### config.mk
export PLATFORM = ihp-sg13g2
export DESIGN_NAME = ir_nec_decoder
export DESIGN_NICKNAME = d
export VERILOG_FILES = /design/src/rtl/ir_nec_pkg.sv /design/src/rtl/ir_pulse_timer.sv /design/src/rtl/ir_nec_decoder.sv
export SDC_FILE = /design/constraint.sdc
export NUM_CORES = 1
export LEC_CHECK = 0
export ABC_AREA = 1
export BUFFER_PORTS_ARGS = -buffer_cell sg13g2_buf_2
export CELL_PAD_IN_SITES_DETAIL_PLACEMENT = 2
export CELL_PAD_IN_SITES_GLOBAL_PLACEMENT = 2
export CORE_MARGIN = 24
export CORE_UTILIZATION = 35
export CTS_CLUSTER_SIZE = 6
export DETAILED_ROUTE_END_ITERATION = 6
export PLACE_DENSITY_LB_ADDON = 0.1
export SYNTH_ARGS = -nofsm -noshare
export SYNTH_HDL_FRONTEND = slang
export SYNTH_SLANG_ARGS = --single-unit
### constraint.sdc
create_clock -name clock -period 1.6 [get_ports clock]
set_input_delay 0.4 -clock clock [delete_from_list [all_inputs] [get_ports clock]]
set_output_delay 0.4 -clock clock [all_outputs]
set_load 0.1 [all_outputs]
### src/rtl/ir_nec_pkg.sv
// Shared definitions for the NEC IR decoder: FSM encoding, timing windows
// (in ticks) and the width-counter size.
package ir_nec_pkg;

  localparam int CNT_W = 12;
  localparam logic [CNT_W-1:0] CNT_MAX = 12'd4095;

  typedef enum logic [2:0] {
    ST_IDLE       = 3'd0,
    ST_LEAD_MARK  = 3'd1,
    ST_LEAD_SPACE = 3'd2,
    ST_BIT_MARK   = 3'd3,
    ST_BIT_SPACE  = 3'd4,
    ST_CHECK      = 3'd5
  } nec_state_t;

  // Acceptance windows, inclusive, in ticks
  localparam logic [CNT_W-1:0] LEAD_MARK_MIN    = 12'd800;
  localparam logic [CNT_W-1:0] LEAD_MARK_MAX    = 12'd1000;
  localparam logic [CNT_W-1:0] LEAD_SPACE_MIN   = 12'd400;
  localparam logic [CNT_W-1:0] LEAD_SPACE_MAX   = 12'd500;
  localparam logic [CNT_W-1:0] REPEAT_SPACE_MIN = 12'd180;
  localparam logic [CNT_W-1:0] REPEAT_SPACE_MAX = 12'd270;
  localparam logic [CNT_W-1:0] BIT_MARK_MIN     = 12'd40;
  localparam logic [CNT_W-1:0] BIT_MARK_MAX     = 12'd75;
  localparam logic [CNT_W-1:0] ZERO_MIN         = 12'd40;
  localparam logic [CNT_W-1:0] ZERO_MAX         = 12'd75;
  localparam logic [CNT_W-1:0] ONE_MIN          = 12'd140;
  localparam logic [CNT_W-1:0] ONE_MAX          = 12'd200;

  function automatic logic in_window(input logic [CNT_W-1:0] w,
                                     input logic [CNT_W-1:0] lo,
                                     input logic [CNT_W-1:0] hi);
    return (w >= lo) && (w <= hi);
  endfunction

endpackage

### src/rtl/ir_pulse_timer.sv
// Input conditioning for the IR line: 2-FF synchronizer, edge detector and a
// tick-based saturating counter that measures the width of the current level.
module ir_pulse_timer
  import ir_nec_pkg::*;
#(
  parameter int TICK_DIV = 500
) (
  input  logic             clock,
  input  logic             resetn,
  input  logic             ir_rx,
  output logic             fall,
  output logic             rise,
  output logic [CNT_W-1:0] width
);

  localparam int PW = (TICK_DIV > 1) ? $clog2(TICK_DIV) : 1;
  localparam logic [PW-1:0] PRESC_LAST = PW'(TICK_DIV - 1);

  logic            r_sync1;
  logic            r_sync2;
  logic            r_prev;
  logic [PW-1:0]   r_presc;
  logic [CNT_W-1:0] r_width;
  logic            w_edge;
  logic            w_tick;

  // Synchronize the asynchronous pin and keep one delayed copy; the line
  // idles high so reset to 1 to avoid a spurious edge after reset.
  always_ff @(posedge clock or negedge resetn) begin
    if (!resetn) begin
      r_sync1 <= 1'b1;
      r_sync2 <= 1'b1;
      r_prev  <= 1'b1;
    end else begin
      r_sync1 <= ir_rx;
      r_sync2 <= r_sync1;
      r_prev  <= r_sync2;
    end
  end

  assign fall   = r_prev & ~r_sync2;
  assign rise   = ~r_prev & r_sync2;
  assign w_edge = fall | rise;
  assign w_tick = (r_presc == PRESC_LAST);
  assign width  = r_width;

  // Prescaler plus saturating tick counter, both restarted on every edge
  always_ff @(posedge clock or negedge resetn) begin
    if (!resetn) begin
      r_presc <= '0;
      r_width <= '0;
    end else if (w_edge) begin
      r_presc <= '0;
      r_width <= '0;
    end else begin
      r_presc <= w_tick ? '0 : r_presc + 1'b1;
      if (w_tick && (r_width != CNT_MAX)) r_width <= r_width + 1'b1;
    end
  end

endmodule

### src/rtl/ir_nec_decoder.sv
// NEC IR frame decoder: walks leader / 32 data bits / check, holds the last
// valid {address, command} and pulses code_valid, repeat_pulse or frame_err.
module ir_nec_decoder
  import ir_nec_pkg::*;
#(
  parameter int TICK_DIV      = 500,
  parameter int TIMEOUT_TICKS = 1100
) (
  input  logic        clock,
  input  logic        resetn,
  input  logic        ir_rx,
  output logic [15:0] ir_code,
  output logic        code_valid,
  output logic        repeat_pulse,
  output logic        frame_err,
  output logic [2:0]  o_dbg_state
);

  localparam logic [CNT_W-1:0] TIMEOUT_W = CNT_W'(TIMEOUT_TICKS);

  logic             w_fall;
  logic             w_rise;
  logic [CNT_W-1:0] w_width;
  logic             w_timeout;
  logic             w_is_zero;
  logic             w_is_one;
  logic [7:0]       w_addr;
  logic [7:0]       w_cmd;
  logic [7:0]       w_cmd_n;

  nec_state_t  r_state;
  logic [31:0] r_shift;
  logic [4:0]  r_bitcnt;
  logic [15:0] r_code;
  logic        r_valid;
  logic        r_rep;
  logic        r_err;

  ir_pulse_timer #(.TICK_DIV(TICK_DIV)) u_timer (
    .clock  (clock),
    .resetn (resetn),
    .ir_rx  (ir_rx),
    .fall   (w_fall),
    .rise   (w_rise),
    .width  (w_width)
  );

  assign w_timeout = (r_state != ST_IDLE) && (w_width > TIMEOUT_W);
  assign w_is_zero = in_window(w_width, ZERO_MIN, ZERO_MAX);
  assign w_is_one  = in_window(w_width, ONE_MIN, ONE_MAX);
  assign w_addr    = r_shift[7:0];
  assign w_cmd     = r_shift[23:16];
  assign w_cmd_n   = r_shift[31:24];

  // Protocol FSM; timeout has priority over any edge seen in the same cycle.
  // The address complement byte is deliberately ignored (extended NEC).
  always_ff @(posedge clock or negedge resetn) begin
    if (!resetn) begin
      r_state  <= ST_IDLE;
      r_shift  <= '0;
      r_bitcnt <= '0;
      r_code   <= '0;
      r_valid  <= 1'b0;
      r_rep    <= 1'b0;
      r_err    <= 1'b0;
    end else begin
      r_valid <= 1'b0;
      r_rep   <= 1'b0;
      r_err   <= 1'b0;
      if (w_timeout) begin
        r_err   <= 1'b1;
        r_state <= ST_IDLE;
      end else begin
        case (r_state)
          ST_IDLE: begin
            if (w_fall) r_state <= ST_LEAD_MARK;
          end
          ST_LEAD_MARK: begin
            if (w_rise) begin
              if (in_window(w_width, LEAD_MARK_MIN, LEAD_MARK_MAX)) begin
                r_state <= ST_LEAD_SPACE;
              end else begin
                r_err   <= 1'b1;
                r_state <= ST_IDLE;
              end
            end
          end
          ST_LEAD_SPACE: begin
            if (w_fall) begin
              if (in_window(w_width, LEAD_SPACE_MIN, LEAD_SPACE_MAX)) begin
                r_bitcnt <= '0;
                r_state  <= ST_BIT_MARK;
              end else if (in_window(w_width, REPEAT_SPACE_MIN, REPEAT_SPACE_MAX)) begin
                r_rep   <= 1'b1;
                r_state <= ST_IDLE;
              end else begin
                r_err   <= 1'b1;
                r_state <= ST_IDLE;
              end
            end
          end
          ST_BIT_MARK: begin
            if (w_rise) begin
              if (in_window(w_width, BIT_MARK_MIN, BIT_MARK_MAX)) begin
                r_state <= ST_BIT_SPACE;
              end else begin
                r_err   <= 1'b1;
                r_state <= ST_IDLE;
              end
            end
          end
          ST_BIT_SPACE: begin
            if (w_fall) begin
              if (w_is_zero || w_is_one) begin
                r_shift  <= {w_is_one, r_shift[31:1]};
                r_bitcnt <= r_bitcnt + 1'b1;
                r_state  <= (r_bitcnt == 5'd31) ? ST_CHECK : ST_BIT_MARK;
              end else begin
                r_err   <= 1'b1;
                r_state <= ST_IDLE;
              end
            end
          end
          ST_CHECK: begin
            if (w_cmd == ~w_cmd_n) begin
              r_code  <= {w_addr, w_cmd};
              r_valid <= 1'b1;
            end else begin
              r_err <= 1'b1;
            end
            r_state <= ST_IDLE;
          end
          default: r_state <= ST_IDLE;
        endcase
      end
    end
  end

  assign ir_code      = r_code;
  assign code_valid   = r_valid;
  assign repeat_pulse = r_rep;
  assign frame_err    = r_err;
  assign o_dbg_state  = r_state;

endmodule

Word-level counts from Yosys, hierarchy flattened
Index checks and enable logic that the tools add are counted.
- register bits: 83
- bits of input ports: 3
- output and inout port bits: 22
- word-level logic and storage cells: 108
- $add $sub $neg: 3
- $lt $le $gt $ge: 11
- equal/unequal tests: 18
- multiplexer cells: 41
- bitwise gates (word level): 7
- reductions and logical operators: 16
- operator list (operator ; count):
    3-bit two-way mux ; 9
    12-bit by 8-bit greater-or-equal comparator with 1-bit output, second input constant ; 2
    12-bit by 9-bit <= comparator with 1-bit output, second input constant ; 2
    12-bit two-way mux ; 2
    5-bit two-way mux ; 4
    1-bit two-way mux ; 19
    9-bit two-way mux ; 2
    3-bit by 2-bit != test with 1-bit output, second input constant ; 5
    3-bit one-hot mux with 5 select lines ; 1
    12-bit by 1-bit adder with 12-bit output, second input constant ; 1
    12-bit by 10-bit greater-or-equal comparator with 1-bit output, second input constant ; 1
    12-bit by 6-bit greater-or-equal comparator with 1-bit output, second input constant ; 1
    12-bit by 9-bit greater-or-equal comparator with 1-bit output, second input constant ; 1
    12-bit by 11-bit greater-than comparator with 1-bit output, second input constant ; 1
    12-bit by 10-bit <= comparator with 1-bit output, second input constant ; 1
    12-bit by 7-bit <= comparator with 1-bit output, second input constant ; 1
    12-bit by 8-bit <= comparator with 1-bit output, second input constant ; 1
    12-bit != test, second input constant ; 1
    5-bit one-hot mux with 2 select lines ; 1
    9-bit by 1-bit adder with 9-bit output, second input constant ; 1
    9-bit == test, second input constant ; 1
    8-bit == test ; 1
    8-bit NOT ; 1
    1-bit logical AND ; 7
    other kinds (20) ; 29

Depth between registers and ports, before layout
Gate-level depths: netlist (run 1).
- depth after elaboration: 7
- gate-level depth with buffers: 14
- mapped depth without buffers: 14

Hierarchy
From an unflattened synthesis (run 1), not the netlist that was laid out.
- cell total of the unflattened synthesis: 513
- area, all modules: 7812.8 µm²
- modules (own cells, without submodules) (module ; instances ; cells each ; area each (µm²) ; seq. area each (µm²)):
    ir_nec_decoder ; 1 ; 366 ; 5619.2 ; 2890.3
    ir_pulse_timer ; 1 ; 147 ; 2193.6 ; 1175.7

Worst setup path after synthesis (run 1)
OpenSTA, ideal clock, no wires.
- path type: reg-to-reg
- start: register r_state[2], in the netlist o_dbg_state[2]
- end: register r_shift[16]
- setup time: 0.127 ns
- arrival: 1.220 ns
- required time: 1.473 ns
- slack: 0.254 ns
- stages on the path, launching flop included: 8
- buffers on the path: 2
- clock period less this slack: 1.346 ns
- path through: dfrbpq_1 -> nand2_1 -> nor2_1 -> and2_1 -> buf_2 -> buf_2 -> nand2_1 -> o21ai_1
- cells in the longest elaborated chain, start to end: 4
- elaborated cells between the ends (all ways): 5
- classes of those cells: eq/ne: 1; bitwise: 1; reduce/logical: 3
- ends and longest elaborated chain (item ; line ; source):
    start: declaration ; ir_nec_decoder.sv:31 ; nec_state_t r_state;
    start signal: assignment ; ir_nec_decoder.sv:117 ; r_state <= (r_bitcnt == 5'd31) ? ST_CHECK : ST_BIT_MARK;
    3-bit nonzero test ; ir_nec_decoder.sv:48 ; assign w_timeout = (r_state != ST_IDLE) && (w_width > TIMEOUT_W);
    1-bit logical AND ; ir_nec_decoder.sv:48 ;
    1-bit NOT (no line) ; - ;
    4-bit AND reduction (no line) * ; - ;
    end signal: assignment ; ir_nec_decoder.sv:115 ; r_shift <= {w_is_one, r_shift[31:1]};
    end: declaration ; ir_nec_decoder.sv:32 ; logic [31:0] r_shift;
Every way passes the cells marked *; elsewhere a longest branch is shown, timed or not.
A chain may end at the register's enable or synchronous reset.

Worst setup path after layout (run 1)
- start: register u_timer.r_width[3], in the netlist u_timer.width[3]
- end: register u_timer.r_width[2], in the netlist u_timer.width[2]
- cells in the longest elaborated chain, start to end: 3
- ends and longest elaborated chain (item ; line ; source):
    start: declaration ; ir_pulse_timer.sv:23 ; logic [CNT_W-1:0] r_width;
    start signal: assignment ; ir_pulse_timer.sv:57 ; if (w_tick && (r_width != CNT_MAX)) r_width <= r_width + 1'b1;
    12-bit != test ; ir_pulse_timer.sv:57 ;
    1-bit logical AND ; ir_pulse_timer.sv:57 ;
    2-bit nonzero test (no line) ; - ;
No other way between the ends.

==> flow_summary.yaml, run 1 <==
detailed_routing:
  num_vias: 3210
  via_per_inst: 5.763
  wl_per_cell_microns: 25.03
  antenna_left: 0
  dr.first_iter.drc_count: 112
  drt_pass1_iterations: 4
  drt_drc_violations_left: 0
  finalWirelength_microns: 13940
critical_path:
  endpoint_kind: "flip-flop"
  rr_startpoint: "u_timer.width[3]"
  crit_chain: "nand2_1 > nor2_2 > nand2_1 > nor2_2 > nand2_1 > nor2b_1 > a21oi_2 > buf_1 > nand2b_1 > and3_1"
  ff2ff_path_depth: 10
  max_stage_delay_ns: 0.24
  worst_setup_path_start_kind: "flip-flop"
  r2r-end: "u_timer.width[2]"
  path_max_fanout: 8
  reg2reg_slack_ns: 0.18
  cp_common_cell: "nand2_1"
  critPathRequiredTime_ns: 1.78
  arrival_ns: 1.60
  slowest_stage: "dfrbpq_1"
  path_class: "flip-flop to flip-flop"
sta:
  finalCritPeriodShare_pct: 88.56
  slew_viol_final: 0
  fmax_ghz: 0.7057
  fin_crit_ns: 1.417
  worst_slack_ns: 0.1830
  rsz0062_at_grt: "no"
  setup_viol: 0
  relSlewSlack_pct: 90.56
  final.setup.tns_ns: 0
  finClkSkew_ns: 0.01698
  drv_fanout: 1
  holdWs_ns: 0.1964
  hold_viol: 0
  worst_pin_slew_ns: 0.2368
yosys:
  yosysSeqAreaShare_pct: 55.62
  ys_types: 28
  synth_comb_area_leader: "simple AND/OR/NAND/NOR gates"
  synth_mux_area_share_pct: 0
  yosys.area_share.simple_pct: 24.05
  synth_compound_area_share_pct: 11.22
  ys_ff_latch: 83
  synth.cell_area_sq_um: 7310
  syn-instance-count: 471
  synth.area.top_cells: "dfrbpq_1 (56%), nand2_1 (9.0%), o21ai_1 (7.3%)"
  yosysTopAreaCellShare_pct: 55.62
  yosys.area_share.xor_xnor_pct: 1.588
  synth_area_leader_cell: "dfrbpq_1"
  syn_area_per_cell_sq_um: 15.52
  yosysWarnings: 1
  syn_nets: 474
outcome:
  status: "finished, violations left"
  violations: "fanout limit"
clock_network:
  cts_buffers: 17
  cts_tree: "done"
  cts_root_buffer: "buf_8"
  clockBufferDepth: 2
  path_clk_slew_ns: 0.03
  cts.sinks: 83
  htree_levels: 4
  clk_latency_ns: 0.30
floorplan:
  chipWidth_microns: 192.5
  core_sq_um: 20210
  initial_utilization_pct: 36.18
  dieHeight_microns: 192.5
  io_pins: 25
  tap_cells: 0
  num_rows: 37
  die_area_sq_um: 37060
worst_hold_path:
  worstHoldEndpoint: "u_timer.r_sync2"
  worstHoldPathCells: 0
  hp-start: "u_timer.r_sync1"
  hp-class: "flip-flop to flip-flop"
finish:
  final_util_pct: 42.42
  n_fill_cell: 1351
  stdcell_count: 557
  drive_gt1_share_pct: 16.34
  fin_area_sq_um: 8571
  finish.net_count: 549
  n_antenna_cell: 0
  area_delta_synth_final_pct: 17.25
power:
  p_leak_nw: 755.2
  powerDensity_nw_per_um2: 658.8
  total_power_mw: 5.647
  peakVddDrop_v: 0.02752
placement:
  place_inst: 520
  dp_hpwl_microns: 10650
  preCtsSetupSlack_ns: 0.06355
  io_buffer_count: 24
  place_area_sq_um: 7668
  gp_congestion: 0.4621
grt:
  grt_util_all_layers_pct: 5.307
  antenna_found_initial: 0
  grt_pass1_wl_microns: 22410
  grt_max_degree: 17
  grt_pass1_vias: 3662
  grt.overflow.total: 0
flow_run:
  maxCapViolCount: 0
synth_stat cells:
cell	n
nand2_1	91
dfrbpq_1	83
inv_1	62
o21ai_1	59
nor2_1	41
a21oi_1	24
nor3_1	22
nand3_1	12
nand2_2	11
nor2_2	11
buf_2	7
nor2b_1	6
xnor2_1	6
and2_1	4
buf_8	4
inv_2	4
nand2b_1	4
a21oi_2	3
and3_1	3
nand4_1	3
nor4_1	3
xor2_1	2
a21o_1	1
a22oi_1	1
buf_4	1
inv_4	1
nor2b_2	1
or2_1	1
layer usage:
layer | GRT usage, % | routed length, microns
Metal3 | 8.685 | 6204
Metal4 | 0 | 60
Metal2 | 13.01 | 7677
Metal5 | 0 | 0
cell usage in the layout, fill, tap and decap left out, drive strengths merged:
cell type    n
nor4         3
xor2         2
xnor2        6
and3         3
nor2b        7
nor3        22
nand4        3
buf         85
o21ai       59
nor2        52
nand2b       4
inv         80
nand3       12
dfrbpq      83
nand2      102
a21o         1
and2         4
a21oi       27
a22oi        1
or2          1
flip-flops by register name, indices dropped and copies added, names as in the netlist:
signal	cells
ir_code	16
frame_err	1
u_timer.r_sync1	1
r_bitcnt	5
r_shift	32
code_valid	1
u_timer.r_presc	9
u_timer.r_sync2	1
repeat_pulse	1
o_dbg_state	3
u_timer.width	12
u_timer.r_prev	1
what timing repair did:
item                                    4_1_cts  5_1_grt
hold buffers                                  0        0
endpoints found under the setup margin        0       48
gates resized for setup                       0        9
setup buffers                                 0        7
worst max-delay path by stage:
stage | startpoint | end | slack [ns]
final | u_timer.width[3] | u_timer.width[2] | 0.18
after global routing | u_timer.width[7] | r_shift[10] | 0.005
after CTS | u_timer.width[7] | r_shift[3] | 0.05
after detailed placement | u_timer.width[7] | r_shift[2] | 0.06
after global placement | u_timer.width[7] | r_shift[4] | 0.1
after floorplan | o_dbg_state[2] | r_shift[16] | 0.25
cell type report:
| type | instances | area (sq um) | share of cell area [%] |
|---|---|---|---|
| inverters | 67 | 377.4 | 4.403 |
| clock inverters | 13 | 70.76 | 0.8256 |
| clock buffers | 17 | 749.3 | 8.743 |
| repair buffers | 68 | 598.8 | 6.986 |
| multi-input cells | 309 | 2700 | 31.50 |
| flip-flops and latches | 83 | 4075 | 47.54 |
logic make-up after synthesis:
group	Yosys count
AOI/OAI and AO/OA	88
xor gates and xnor gates	8
buffers and inverters	79
DFF	83
and+or+nand+nor	213
report_power, final:
part	total, mW	switching (mW)	internal, mW
registers	2.94	0.0408	2.89
clock network	2.23	0.709	1.52
logic	0.481	0.362	0.119
critical path, delay by kind of cell (launching register included):
kind,cells,cell delay [ns]
AOI/OAI and AO/OA,1,0.08
DFF,1,0.24
and+or+nand+nor,8,0.83
buffers and inverters,1,0.16
(Power assumes the default switching activity.)
==> run 2, diff against run 1 <==
--- a/config.mk
+++ b/config.mk
@@ -11,6 +11,7 @@
 export CELL_PAD_IN_SITES_GLOBAL_PLACEMENT = 2
 export CORE_MARGIN = 24
 export CORE_UTILIZATION = 35
+export CTS_BUF_LIST = sg13g2_buf_2
 export CTS_CLUSTER_SIZE = 6
 export DETAILED_ROUTE_END_ITERATION = 6
 export PLACE_DENSITY_LB_ADDON = 0.1
==> run 2 against run 1 <==
Compared with the run above:
- the flow still finishes with violations (fanout limit)
- hold slack got worse by 0.030 ns
- sequential power decreased by 1%
- highest routed layer unchanged
- die area did not move
==> flow_summary.yaml, run 2 (synthesis gave the netlist of run 1 again) <==
grt:
  grt_pass1_vias: 3652
  grt_busiest_layer: "Metal2"
  grt.overflow.total: 0
  metal4_usage_pct: 0
  metal2_usage_pct: 12.26
  grt_pass1_wl_microns: 21880
  antenna_found_initial: 0
  grt_max_degree: 17
  grt_use_metal3_pct: 8.516
  grt_util_all_layers_pct: 5.095
critical_path:
  worst_setup_path_start_kind: "flip-flop"
  critPathRequiredTime_ns: 1.81
  arrival_ns: 1.65
  reg2reg_slack_ns: 0.16
  endpoint_kind: "flip-flop"
  path_class: "flip-flop to flip-flop"
  r2r-end: "r_shift[3]"
  rr_startpoint: "u_timer.width[8]"
  path_max_fanout: 8
  ff2ff_path_depth: 14
sta:
  worst_slack_ns: 0.1604
  hold_viol: 0
  worst_pin_slew_ns: 0.2384
  relSlewSlack_pct: 90.49
  final.setup.tns_ns: 0
  fmax_ghz: 0.6947
  slew_viol_final: 0
  finalCritPeriodShare_pct: 89.97
  fin_crit_ns: 1.440
  setup_viol: 0
  finClkSkew_ns: 0.01913
  drv_fanout: 1
  rsz0062_at_grt: "yes"
finish:
  regMostFlops: "r_shift"
  largest_reg_flops: 32
  area_delta_synth_final_pct: 8.910
  drive_gt1_share_pct: 16.19
  mostFrequentLayoutCell: "nand2_1"
  final_cell_mix: "nand2_1 (91), dfrbpq_1 (80), inv_1 (75), o21ai_1 (59), buf_2 (50)"
  n_antenna_cell: 0
  final_util_pct: 39.40
  finish.net_count: 548
flow_run:
  maxCapViolCount: 0
outcome:
  status: "finished, violations left"
  violations: "fanout limit"
power:
  total_power_mw: 4.097
  p_leak_nw: 771.8
  peakVddDrop_v: 0.006725
  powerDensity_nw_per_um2: 514.6
worst_hold_path:
  hp-start: "ir_rx"
  worstHoldEndpoint: "u_timer.r_sync1"
  worstHoldPathCells: 2
  hp-class: "primary input to flip-flop"
placement:
  gp_congestion: 0.4621
  preCtsSetupSlack_ns: 0.06355
  dp_hpwl_microns: 10650
  io_buffer_count: 24
floorplan:
  initial_utilization_pct: 36.18
  core_sq_um: 20210
  die_area_sq_um: 37060
  io_pins: 25
  dieHeight_microns: 192.5
  chipWidth_microns: 192.5
  num_rows: 37
  tap_cells: 0
clock_network:
  clockBufferDepth: 2
  cts_root_buffer: "buf_2"
  cts_buffers: 17
  clk_latency_ns: 0.34
  htree_levels: 4
  cts.sinks: 83
  path_clk_slew_ns: 0.08
  cts_tree: "done"
detailed_routing:
  via_per_inst: 5.766
  dr.first_iter.drc_count: 98
  drt_drc_violations_left: 0
  num_vias: 3206
  wl_per_cell_microns: 24.47
  antenna_left: 0
  drt_pass1_iterations: 4
  finalWirelength_microns: 13600
==> run 2: metal layers <==
| metal | wire length (microns) | vias to the layer above | share of wire [%] |
|---|---|---|---|
| Metal1 | - | 1719 | - |
| Metal2 | 7407 | 1467 | 54 |
| Metal3 | 6098 | 20 | 45 |
| Metal4 | 99 | 0 | 0.73 |
| Metal5 | 0 | - | 0 |
==> run 2: final cells by class <==
type	count	area (sq um)
inverter	67	377.4
sequential	83	4072
multi-input combinational	309	2696
timing repair buffer	67	591.5
fill	1408	12250
clock buffer	17	154.2
clock inverter	13	70.76
==> run 2: repair_timing <==
item / in CTS / in global routing
setup buffers: 0 / 6
resized for setup: 0 / 6
hold buffers: 0 / 0
setup endpoints to repair: 0 / 49
==> run 2: metrics by stage <==
stage / cells / area (sq um) / hold slack, ns
2_1_floorplan: 471 / 7310 / 0.1836
3_3_place_gp: 520 / 7668 / 0.1864
3_5_place_dp: 520 / 7668 / 0.1884
4_1_cts: 550 / 7893 / 0.1398
5_1_grt: 556 / 7962 / 0.1055
6_report: 556 / 7962 / 0.1663
==> run 2: power breakdown <==
group / internal [mW] / switching [mW] / total (mW)
Clock: 0.232 / 0.490 / 0.723
Combinational: 0.119 / 0.354 / 0.473
Sequential: 2.86 / 0.0418 / 2.90
Total: 3.21 / 0.886 / 4.10
==> run 2: worst max path at each step <==
stage,start,to
global placement,u_timer.width[7],r_shift[4]
floorplan,o_dbg_state[2],r_shift[16]
global route,u_timer.width[7],r_shift[1]
detailed placement,u_timer.width[7],r_shift[2]
finish,u_timer.width[8],r_shift[3]
CTS,u_timer.width[7],r_shift[2]
==> run 2: worst max-delay path, cell delays in order (launching register included) <==
cell,delay [ns]
dfrbpq_1,0.26
inv_2,0.08
nand2_2,0.08
nor2_2,0.08
nand2_1,0.06
nand2_1,0.05
nand2_1,0.05
nand2_1,0.05
nand2_2,0.07
nand2_2,0.06
and2_2,0.16
buf_8,0.10
buf_4,0.11
nand2_1,0.06
o21ai_1,0.04
==> run 3, diff against run 2 <==
--- a/config.mk
+++ b/config.mk
@@ -15,6 +15,7 @@
 export CTS_CLUSTER_SIZE = 6
 export DETAILED_ROUTE_END_ITERATION = 6
 export PLACE_DENSITY_LB_ADDON = 0.1
+export REMOVE_ABC_BUFFERS = 1
 export SYNTH_ARGS = -nofsm -noshare
 export SYNTH_HDL_FRONTEND = slang
 export SYNTH_SLANG_ARGS = --single-unit
==> run 3 against run 2 <==
Compared with the run above:
- the flow still finishes with violations (fanout limit)
- clock power is 0.8% lower
- routed wire length rose by 2.6%
- sequential share of layout area decreased by 0.28 points
- final area increased by 0.55%
==> flow_summary.yaml, run 3 (synthesis gave the netlist of run 1 again) <==
critical_path:
  max_stage_delay_ns: 0.25
  rr_startpoint: "u_timer.width[5]"
  ff2ff_path_depth: 10
  path_max_fanout: 6
  cp_common_cell: "nand2_1"
  reg2reg_slack_ns: 0.15
  slowest_stage: "dfrbpq_1"
  critPathRequiredTime_ns: 1.82
  path_class: "flip-flop to flip-flop"
  crit_chain: "nor2_2 > nand2_1 > o21ai_1 > o21ai_1 > nand3_1 > buf_1 > and2_1 > nand2_2 > nand2_1 > nand2_1"
  r2r-end: "r_bitcnt[1]"
  crit_buf_inv: 1
  worst_setup_path_start_kind: "flip-flop"
  endpoint_kind: "flip-flop"
  cpLargestDelayFamily: "simple AND/OR/NAND/NOR gates"
  arrival_ns: 1.67
finish:
  n_antenna_cell: 0
  mostFrequentLayoutCell: "nand2_1"
  finish.net_count: 554
  fin_area_sq_um: 8005
  seq_area_sq_um: 4072
  largest_reg_flops: 32
  final_cell_mix: "nand2_1 (91), dfrbpq_1 (80), inv_1 (75), o21ai_1 (59), buf_2 (49)"
  drive_gt1_share_pct: 15.66
  n_fill_cell: 1403
  multi_input_area_sq_um: 2696
  area_delta_synth_final_pct: 9.506
  regMostFlops: "r_shift"
clock_network:
  cts_hold_buf: 0
  cts_root_buffer: "buf_2"
  cts_buffers: 17
  cts_tree: "done"
  cts.sinks: 83
  clk_latency_ns: 0.34
  htree_levels: 4
  clockBufferDepth: 2
  path_clk_slew_ns: 0.08
detailed_routing:
  wl_per_cell_microns: 24.84
  via_per_inst: 5.779
  num_vias: 3248
  drt_drc_violations_left: 0
  dr.first_iter.drc_count: 119
  finalWirelength_microns: 13960
  antenna_left: 0
  drt_pass1_iterations: 6
grt:
  grt_util_all_layers_pct: 5.342
  antenna_found_initial: 0
  grt_pass1_vias: 3671
  grt_max_degree: 17
  grt_pass1_wl_microns: 23030
  grt.overflow.total: 0
floorplan:
  tap_cells: 0
  dieHeight_microns: 192.5
  die_area_sq_um: 37060
  core_sq_um: 20210
  chipWidth_microns: 192.5
  initial_utilization_pct: 36.18
  io_pins: 25
  num_rows: 37
sta:
  relSlewSlack_pct: 88.81
  drv_fanout: 1
  slew_viol_final: 0
  worst_pin_slew_ns: 0.2805
  hold_viol: 0
  holdWs_ns: 0.1530
  fmax_ghz: 0.6903
  setup_viol: 0
  fin_crit_ns: 1.449
  finalCritPeriodShare_pct: 90.54
  finClkSkew_ns: 0.01302
power:
  peakVddDrop_v: 0.009248
  powerDensity_nw_per_um2: 512.2
  p_leak_nw: 773.0
placement:
  place_area_sq_um: 7722
  io_buffer_count: 24
  gp_congestion: 0.4627
  dp_hpwl_microns: 10780
worst_hold_path:
  worstHoldEndpoint: "u_timer.r_sync1"
  worstHoldPathCells: 2
  hp-start: "ir_rx"
  hp-class: "primary input to flip-flop"
flow_run:
  maxCapViolCount: 0
outcome:
  status: "finished, violations left"
  violations: "fanout limit"
==> run 3: cell count changes in the layout (fill, tap and decap cells not counted) <==
cell   before  now
buf_2      50   49
buf_4       4    2
buf_8       1    2
buf_1      29   37
==> run 3: worst max path at each step <==
| stage | startpoint | endpoint | slack [ns] | depth (start not counted) |
|---|---|---|---|---|
| floorplan | o_dbg_state[2] | r_shift[0] | -0.09 | 5 |
| global placement | u_timer.width[7] | r_shift[2] | 0.07 | 14 |
| detailed placement | u_timer.width[7] | r_shift[2] | 0.04 | 14 |
| CTS | u_timer.width[7] | r_shift[2] | 0.04 | 14 |
| global route | u_timer.r_presc[0] | u_timer.width[5] | -0.003 | 10 |
| finish | u_timer.width[5] | r_bitcnt[1] | 0.15 | 10 |
==> run 3: report_power, final <==
group          internal (mW)  switching [mW]
combinational          0.121           0.364
sequential              2.86          0.0378
clock                  0.232           0.484
total                   3.21           0.886
==> run 3: metal layers <==
metal | up-vias | wire (microns) | global-route usage, %
Metal1 | 1742 | - | -
Metal2 | 1498 | 7542 | 12.99
Metal3 | 8 | 6368 | 8.826
Metal4 | 0 | 48 | 0
Metal5 | - | 0 | 0
==> run 3: worst register-to-register path: stages, from the launching register on <==
cell	delay, ns
dfrbpq_1	0.25
nor2_2	0.11
nand2_1	0.08
o21ai_1	0.14
o21ai_1	0.10
nand3_1	0.09
buf_1	0.12
and2_1	0.20
nand2_2	0.13
nand2_1	0.05
nand2_1	0.06
==> run 3: final cells by class <==
class / count / share of cell area [%]
multi-input combinational: 309 / 33.68
sequential: 83 / 50.86
clock buffer: 17 / 1.927
timing repair buffer: 73 / 7.933
inverter: 67 / 4.714
clock inverter: 13 / 0.8840
==> run 3: repair_timing <==
item	4_1_cts	5_1_grt
setup endpoints to repair	3	45
setup buffers	0	5
gates resized for setup	1	7
pin swaps	0	3
==> run 3: metrics by stage <==
step                power [mW]  util [%]  instances  setup slack (ns)   TNS (ns)
global placement         3.445     38.21        527           0.06731          0
finish                   4.100     39.62        562            0.1514          0
CTS                      4.147     39.34        557           0.04068          0
floorplan                3.287         -        459          -0.09377     -2.250
detailed placement       3.448     38.21        527           0.03707          0
global route             4.281     39.62        562         -0.002691  -0.002691
